[config.mk]
export PLATFORM = asap7
export DESIGN_NAME = tqvp_htfab_vga_fb
export DESIGN_NICKNAME = d
export VERILOG_FILES = /design/src/rtl/tqvp_htfab_vga_fb.sv
export SDC_FILE = /design/constraint.sdc
export NUM_CORES = 2
export LEC_CHECK = 0
export BUFFER_PORTS_ARGS = -buffer_cell BUFx2_ASAP7_75t_R
export CAP_MARGIN = 20
export CORE_ASPECT_RATIO = 1.1
export CORE_MARGIN = 1.2
export CORE_UTILIZATION = 51
export CORNER = BC
export CTS_CLUSTER_DIAMETER = 8
export DETAILED_ROUTE_END_ITERATION = 8
export GPL_ROUTABILITY_DRIVEN = 0
export HOLD_SLACK_MARGIN = 5.0
export PLACE_DENSITY = 0.74
export SETUP_SLACK_MARGIN = 50.0
export SYNTH_ARGS = -nofsm -noshare
export SYNTH_HDL_FRONTEND = slang
export SYNTH_SLANG_ARGS = --single-unit
[constraint.sdc]
# times in ps, capacitances in fF
create_clock -name clk -period 950 [get_ports clk]
set_clock_uncertainty 10 [all_clocks]
set_input_delay 142.5 -clock clk [delete_from_list [all_inputs] [get_ports clk]]
set_output_delay 142.5 -clock clk [all_outputs]
set_load 1 [all_outputs]
[src/rtl/tqvp_htfab_vga_fb.sv]
// tqvp_htfab_vga_fb -- TinyQV peripheral: VGA framebuffer with RGB222 palette.
//
// Generates VGA timing from clk (one timing tick every TICK_DIV clocks), scans a
// COLS x ROWS framebuffer at BPP bits/pixel, maps pixels through a palette and
// drives a TinyVGA Pmod. Framebuffer access is indirect through PTR/DATA.
//
// Ports:
//   clk, rst            system clock, asynchronous active-high reset
//   address             byte address (register select on address[4:2])
//   data_in             write data
//   data_write_n        2'b10 = 32-bit write, anything else = no write
//   data_read_n         2'b11 = idle, anything else = read
//   data_out/data_ready read data with a one-cycle completion strobe
//   user_interrupt      sticky end-of-frame interrupt
//   uo_out              {hsync, B0, G0, R0, vsync, B1, G1, R1}
module tqvp_htfab_vga_fb #(
    parameter int COLS     = 32,
    parameter int ROWS     = 16,
    parameter int BPP      = 2,
    parameter int TICK_DIV = 2,
    parameter int H_VIS    = 768,
    parameter int H_FP     = 24,
    parameter int H_SYNC   = 128,
    parameter int H_BP     = 96,
    parameter int V_VIS    = 480,
    parameter int V_FP     = 10,
    parameter int V_SYNC   = 2,
    parameter int V_BP     = 33
) (
    input  logic        clk,
    input  logic        rst,
    input  logic [5:0]  address,
    input  logic [31:0] data_in,
    input  logic [1:0]  data_write_n,
    input  logic [1:0]  data_read_n,
    output logic [31:0] data_out,
    output logic        data_ready,
    output logic        user_interrupt,
    output logic [7:0]  uo_out
);
    localparam int WORDS  = COLS * ROWS * BPP / 32;
    localparam int PW     = H_VIS / COLS;
    localparam int PH     = V_VIS / ROWS;
    localparam int H_TOT  = H_VIS + H_FP + H_SYNC + H_BP;
    localparam int V_TOT  = V_VIS + V_FP + V_SYNC + V_BP;
    localparam int PTR_W  = (WORDS > 1) ? $clog2(WORDS) : 1;
    localparam int PAL_W  = (1 << BPP) * 6;
    localparam int PPW_LG = (BPP == 2) ? 4 : 5;   // log2(pixels per word)
    localparam int HX_W   = $clog2(H_TOT + 1);
    localparam int VY_W   = $clog2(V_TOT + 1);
    localparam int CX_W   = $clog2(COLS + 1);
    localparam int RY_W   = $clog2(ROWS + 1);
    localparam int CS_W   = $clog2(PW + 1);
    localparam int RS_W   = $clog2(PH + 1);
    localparam int DIV_W  = $clog2(TICK_DIV + 1);

    localparam logic [HX_W-1:0]  HX_VIS   = HX_W'(H_VIS);
    localparam logic [HX_W-1:0]  HX_SS    = HX_W'(H_VIS + H_FP);
    localparam logic [HX_W-1:0]  HX_SE    = HX_W'(H_VIS + H_FP + H_SYNC);
    localparam logic [HX_W-1:0]  HX_LAST  = HX_W'(H_TOT - 1);
    localparam logic [VY_W-1:0]  VY_VIS   = VY_W'(V_VIS);
    localparam logic [VY_W-1:0]  VY_VIS_M = VY_W'(V_VIS - 1);
    localparam logic [VY_W-1:0]  VY_SS    = VY_W'(V_VIS + V_FP);
    localparam logic [VY_W-1:0]  VY_SE    = VY_W'(V_VIS + V_FP + V_SYNC);
    localparam logic [VY_W-1:0]  VY_LAST  = VY_W'(V_TOT - 1);
    localparam logic [CS_W-1:0]  CS_LAST  = CS_W'(PW - 1);
    localparam logic [RS_W-1:0]  RS_LAST  = RS_W'(PH - 1);
    localparam logic [DIV_W-1:0] DIV_LAST = DIV_W'(TICK_DIV - 1);
    localparam logic [PTR_W-1:0] PTR_LAST = PTR_W'(WORDS - 1);
    localparam logic [31:0]      COLS_U   = 32'(COLS);
    localparam logic [31:0]      PPW_MASK = 32'(32 / BPP - 1);
    localparam logic [31:0]      BPP_U    = 32'(BPP);
    // Default palette: black, greys, white (only the low PAL_W bits are used).
    localparam logic [23:0]      PAL_RST  = (BPP == 2) ? 24'hFEA540 : 24'h000FC0;

    localparam logic [2:0] A_CTRL = 3'd0, A_PAL = 3'd1, A_PTR = 3'd2,
                           A_DATA = 3'd3, A_STATUS = 3'd4;

    logic [DIV_W-1:0] div_q, div_d;
    logic [HX_W-1:0]  hx_q, hx_d;
    logic [VY_W-1:0]  vy_q, vy_d;
    logic [CX_W-1:0]  col_q, col_d;
    logic [CS_W-1:0]  csub_q, csub_d;
    logic [RY_W-1:0]  row_q, row_d;
    logic [RS_W-1:0]  rsub_q, rsub_d;
    logic [1:0]       ctrl_q, ctrl_d;
    logic [PAL_W-1:0] pal_q, pal_d;
    logic [PTR_W-1:0] ptr_q, ptr_d, ptr_inc;
    logic             irq_q, irq_d;
    logic [15:0]      fc_q, fc_d;
    logic [7:0]       uo_q, uo_d;
    logic [31:0]      dout_q, dout_d;
    logic             rdy_q, rdy_d;
    logic [31:0]      fb_q [WORDS];

    logic             tick, frame_ev, vis, hs_act, vs_act;
    logic [31:0]      pix_lin, fb_word, rdata;
    logic [PTR_W-1:0] pix_word;
    logic [4:0]       pix_off;
    logic [BPP-1:0]   pix;
    logic [5:0]       rgb, colour;
    logic             wr, rd, fb_we;
    logic [2:0]       sel;
    logic             unused_addr;

    assign unused_addr = ^{address[5], address[1:0]};

    assign tick     = (div_q == DIV_LAST);
    // vy is about to become V_VIS at hx = 0: one event per frame.
    assign frame_ev = tick && (hx_q == HX_LAST) && (vy_q == VY_VIS_M);
    assign vis      = (hx_q < HX_VIS) && (vy_q < VY_VIS);
    assign hs_act   = (hx_q >= HX_SS) && (hx_q < HX_SE);
    assign vs_act   = (vy_q >= VY_SS) && (vy_q < VY_SE);

    // Timing counters. col/row advance through sub-counters while in the
    // visible area and then park at COLS/ROWS until the next line/frame.
    always_comb begin
        div_d  = tick ? '0 : div_q + 1'b1;
        hx_d   = hx_q;
        vy_d   = vy_q;
        col_d  = col_q;
        csub_d = csub_q;
        row_d  = row_q;
        rsub_d = rsub_q;
        if (tick) begin
            if (hx_q == HX_LAST) begin
                hx_d   = '0;
                col_d  = '0;
                csub_d = '0;
                if (vy_q == VY_LAST) begin
                    vy_d   = '0;
                    row_d  = '0;
                    rsub_d = '0;
                end else begin
                    vy_d = vy_q + 1'b1;
                    if (vy_q < VY_VIS) begin
                        if (rsub_q == RS_LAST) begin
                            rsub_d = '0;
                            row_d  = row_q + 1'b1;
                        end else begin
                            rsub_d = rsub_q + 1'b1;
                        end
                    end
                end
            end else begin
                hx_d = hx_q + 1'b1;
                if (hx_q < HX_VIS) begin
                    if (csub_q == CS_LAST) begin
                        csub_d = '0;
                        col_d  = col_q + 1'b1;
                    end else begin
                        csub_d = csub_q + 1'b1;
                    end
                end
            end
        end
    end

    // Pixel fetch; words per row are a power of two so word/offset are shifts.
    always_comb begin
        pix_lin  = 32'(row_q) * COLS_U + 32'(col_q);
        pix_word = PTR_W'(pix_lin >> PPW_LG);
        pix_off  = 5'((pix_lin & PPW_MASK) * BPP_U);
        fb_word  = fb_q[pix_word];
        pix      = fb_word[pix_off +: BPP];
        rgb      = 6'(pal_q >> (32'(pix) * 32'd6));
        colour   = (vis && ctrl_q[0]) ? rgb : 6'h00;
        uo_d     = {~hs_act, colour[0], colour[2], colour[4],
                    ~vs_act, colour[1], colour[3], colour[5]};
    end

    // Bus side: register writes, read mux, pointer auto-increment, IRQ.
    always_comb begin
        wr      = (data_write_n == 2'b10);
        rd      = (data_read_n != 2'b11);
        sel     = address[4:2];
        ptr_inc = (ptr_q == PTR_LAST) ? '0 : ptr_q + 1'b1;
        ctrl_d  = ctrl_q;
        pal_d   = pal_q;
        ptr_d   = ptr_q;
        fb_we   = 1'b0;
        fc_d    = frame_ev ? fc_q + 16'd1 : fc_q;
        irq_d   = irq_q;
        rdata   = 32'h0;
        if (wr) begin
            case (sel)
                A_CTRL: ctrl_d = data_in[1:0];
                A_PAL:  pal_d  = data_in[PAL_W-1:0];
                A_PTR:  ptr_d  = PTR_W'(data_in % WORDS);
                A_DATA: begin
                    fb_we = 1'b1;
                    ptr_d = ptr_inc;
                end
                A_STATUS: if (data_in[0]) irq_d = 1'b0;
                default: ;
            endcase
        end
        // Set after clear so a coincident set wins.
        if (frame_ev && ctrl_q[1]) irq_d = 1'b1;
        case (sel)
            A_CTRL:   rdata = 32'(ctrl_q);
            A_PAL:    rdata = 32'(pal_q);
            A_PTR:    rdata = 32'(ptr_q);
            A_DATA:   rdata = fb_q[ptr_q];
            A_STATUS: rdata = {fc_q, 13'b0, vy_q >= VY_VIS, hs_act, irq_q};
            default:  rdata = 32'h0;
        endcase
        dout_d = rd ? rdata : 32'h0;
        rdy_d  = rd;
        if (rd && sel == A_DATA) ptr_d = ptr_inc;
    end

    always_ff @(posedge clk or posedge rst) begin
        if (rst) begin
            div_q  <= '0;
            hx_q   <= '0;
            vy_q   <= '0;
            col_q  <= '0;
            csub_q <= '0;
            row_q  <= '0;
            rsub_q <= '0;
            ctrl_q <= '0;
            pal_q  <= PAL_RST[PAL_W-1:0];
            ptr_q  <= '0;
            irq_q  <= 1'b0;
            fc_q   <= '0;
            uo_q   <= 8'b1000_1000;
            dout_q <= '0;
            rdy_q  <= 1'b0;
        end else begin
            div_q  <= div_d;
            hx_q   <= hx_d;
            vy_q   <= vy_d;
            col_q  <= col_d;
            csub_q <= csub_d;
            row_q  <= row_d;
            rsub_q <= rsub_d;
            ctrl_q <= ctrl_d;
            pal_q  <= pal_d;
            ptr_q  <= ptr_d;
            irq_q  <= irq_d;
            fc_q   <= fc_d;
            uo_q   <= uo_d;
            dout_q <= dout_d;
            rdy_q  <= rdy_d;
        end
    end

    // Framebuffer contents are not reset.
    always_ff @(posedge clk) begin
        if (fb_we) fb_q[ptr_q] <= data_in;
    end

    assign data_out       = dout_q;
    assign data_ready     = rdy_q;
    assign user_interrupt = irq_q;
    assign uo_out         = uo_q;
endmodule

==> flow_metrics.py <==
metrics = {
    "min_path": {
        "hp-class": "reg -> reg",
        "hold_end": "div_q[0]",
        "whs_path_depth": 0,
        "worstHoldStart": "div_q[0]",
    },
    "drt": {
        "drt-initial-drc-count": 2592,
        "drt_wl_total_mm": 29.24,
        "wl_m3_mm": 14.38,
        "wl_m4_mm": 5.095,
        "ant_nets": 0,
        "avgViaCountPerCell": 9.520,
        "firstDrtPassIters": 5,
        "drc": 0,
        "wire_per_inst_um": 3.628,
        "via_count": 76720,
        "m2Wirelength_mm": 8.863,
    },
    "flow_run": {
        "drv_cap": 0,
    },
    "timing": {
        "relSlewSlack_pct": -14.88,
        "period_minus_slack_ps": 652.3,
        "finalMaxSlewViolations": 120,
        "worst_slack_ps": 297.7,
        "max_freq_mhz": 1533,
        "setup_viol": 0,
        "totalNegativeSetupSlack_ps": 0,
        "finalHoldViolCount": 0,
        "min_period_over_period_pct": 68.66,
        "rsz0062_at_grt": "no",
        "worst_slew_pin_slew_ps": 367.6,
    },
    "setup_path": {
        "end_kind": "flip-flop",
        "worstSetupStartpointType": "flip-flop",
        "crit_fanout": 40,
        "reg2reg_to": "uo_out[0]",
        "slowest_delay_ps": 112,
        "critical_path_arrival_ps": 709,
        "worstPathCellList": "OR3x1 > NAND2x2 > BUFx3 > AND2x2 > AOI22x1 > AND4x1 > OR3x1 > AOI221x1 > NOR3x1 > OR3x1 > AO33x2",
        "cpMostUsedCell": "OR3x1",
        "path_class": "reg -> reg",
        "crit_required_ps": 1006,
        "crit_slowest_cell": "NAND2x2",
        "reg2reg_slack_ps": 298,
        "rr_worst_depth": 11,
        "timing.rr.start": "row_q[0]",
    },
    "synth": {
        "synth-simple-area-share_pct": 21.11,
        "synthFlopType": "DFFHQNx1",
        "synth_area_leaders": "DFFHQNx1 (31%), OA21x2 (11%), NAND2x1 (11%)",
        "seq_area_frac_synth_pct": 36.14,
        "synthesis.area_um2": 963.5,
        "syn_inst": 8016,
        "synth_xor_area_share_pct": 0.5508,
        "synthAdderAreaFrac_pct": 0,
        "ys_warn_count": 1,
        "synthDominantCellAreaShare_pct": 30.99,
        "async_flop_share_pct": 11.34,
        "synth_top_area_cell": "DFFHQNx1",
        "synth_compound_area_share_pct": 32.91,
        "synth_seq_cells": 1155,
        "ys_types": 44,
        "synth_comb_area_leader": "compound AO/OA/AOI/OAI gates",
        "syn_avg_cell_area_um2": 0.1202,
    },
    "run_status": {
        "status": "complete, but fails checks",
        "violations": "slew limit",
    },
    "pwr": {
        "p_total_mw": 5.451,
        "vdd_drop_max_v": 0.002907,
        "p_leak_nw": 710.4,
        "power_density_nw_per_um2": 5567,
    },
    "clock_tree": {
        "root_buffer": "BUFx16f",
        "postCtsHoldBufs": 0,
        "cts_tree": "built",
        "cts_buffer_depth": 3,
        "clock-sinks": 1155,
        "clkLatencyLatePin_ps": 80,
        "postCtsSetupBuffers": 0,
        "clk_pin_slew_ps": 14,
        "cts.repair.resized": 0,
        "h-tree-depth": 3,
        "cts_buffers": 67,
    },
    "global_route": {
        "grt_pass1_wl_mm": 40.81,
        "gr-total-overflow": 0,
        "grt_pass1_vias": 64180,
        "track_usage_pct": 15.93,
        "grt_max_degree": 146,
    },
    "placed_design": {
        "port_buffers": 82,
        "pre_cts_slack_ps": 333.8,
        "dp_hpwl_mm": 16.36,
    },
    "layout": {
        "layout-drive-gt1-share_pct": 32.81,
        "syn_to_final_growth_pct": 1.612,
        "nNetsFinal": 7632,
        "nFillCells": 9264,
        "multi_input_area_um2": 527.1,
        "ff_latch_area_um2": 348.3,
        "antennaDiodeCount": 0,
    },
    "floorplan": {
        "core_area_um2": 1876,
        "die_w_um": 43.84,
        "die_area_um2": 2104,
        "start_util_pct": 51.35,
        "chipHeight_um": 47.99,
        "num_rows": 168,
        "io_pins": 86,
    },
}
==> per-stage QoR <==
| step | util (%) | std cells | hold slack (ps) | area (µm²) |
|---|---|---|---|---|
| 2_1_floorplan | - | 8146 | 23.55 | 969.2 |
| 3_3_place_gp | 50.10 | 7939 | 26.12 | 940.0 |
| 3_5_place_dp | 50.11 | 7940 | 26.95 | 940.2 |
| 4_1_cts | 52.18 | 8059 | 26.00 | 979.1 |
| 5_1_grt | 52.18 | 8059 | 26.71 | 979.1 |
| 6_report | 52.18 | 8059 | 26.29 | 979.1 |
==> cell usage after synthesis (2+ instances only) <==
cell	number
OA21x2	1054
NAND3x1	2
OA221x2	2
AOI221x1	2
BUFx3	20
AND3x1	317
AOI22x1	5
XNOR2x2	19
OA33x2	10
OR3x1	124
AND4x1	5
AO33x2	25
AND5x1	3
OR2x2	20
AO222x2	2
AOI21x1	7
OA22x2	5
DFFASRHQNx1	131
OR4x1	111
OR3x2	3
OR5x1	20
DFFHQNx1	1024
OA222x2	2
AOI211x1	19
AO22x1	2
AO211x2	5
BUFx2	788
INVx1	690
OAI22x1	15
AND2x2	253
XOR2x2	13
OAI21x1	29
NOR3x1	3
NOR2x1	260
AO21x1	969
OA211x2	762
AO221x1	78
AO32x1	41
NAND2x1	1171
==> kinds of logic after synthesis <==
group / after synthesis
other cells: 1
buf+inv: 1498
compound gates: 3036
xor+xnor: 33
flops: 1155
simple gates: 2293
==> metal layers <==
metal	share of wire, %	global-route usage [%]	vias to the layer above
M1	-	-	26570
M2	30	35.31	42200
M3	49	33.49	7349
M4	17	5.316	571
M5	3.0	3.291	28
M6	0.079	0	2
M7	0.010	0.002608	-
==> flip-flops by register name (all words and copies together) (netlist names) <==
signal	cells
col_q	6
pal_q	24
uo_out	8
user_interrupt	1
div_q	2
data_out	32
ctrl_q	2
vy_q	10
csub_q	5
data_ready	1
fb_q	1024
rsub_q	5
ptr_q	5
row_q	4
fc_q	16
hx_q	10
==> cells in the final DEF, fill, tap and decap left out, drive strengths merged, types with 19 or more instances in the layout <==
cell,synthesis,routed
AO33,25,25
TIEHI,1,131
OR2,21,21
DFFHQN,1024,1024
NOR2,260,260
XNOR2,20,20
AND3,317,317
NAND2,1171,1171
AOI211,19,19
BUF,808,272
OR3,127,127
AND2,253,253
AO221,78,78
OAI21,29,29
AO21,969,969
INV,690,706
OR5,20,20
DFFASRHQN,131,131
OA21,1054,1054
AO32,41,41
OR4,111,111
OA211,762,762
==> worst max path at each step <==
stage              from        end  slack [ps]  depth (start not counted)
2_1_floorplan       rst  pal_q[10]         442                          1
3_3_place_gp   row_q[0]  uo_out[0]         337                         11
3_5_place_dp   row_q[0]  uo_out[0]         334                         11
4_1_cts        row_q[0]  uo_out[0]         326                         11
5_1_grt        row_q[0]  uo_out[0]         307                         11
6_report       row_q[0]  uo_out[0]         298                         11
==> area by class of cell <==
cell class | count | area share (%)
clock buffer | 91 | 3.397
clock inverter | 28 | 0.5733
inverter | 690 | 3.092
multi-input combinational | 5362 | 53.84
sequential | 1155 | 35.57
tap | 421 | 1.254
tie | 131 | 0.5852
timing repair buffer | 181 | 1.689
==> critical path, delay by kind of cell (launching register included) <==
family          cells  cell delay [ps]
simple gates        7              355
buf+inv             1               46
flops               1               83
compound gates      3               70
==> report_power, final <==
part           internal [mW]  switching, mW  total (mW)  leakage, nW
registers               2.10          0.131        2.23          164
logic                  0.707          0.698        1.41          510
clock network           1.07          0.745        1.82         36.9
total                   3.88           1.57        5.45          710
Power figures use the tool's default switching activity.
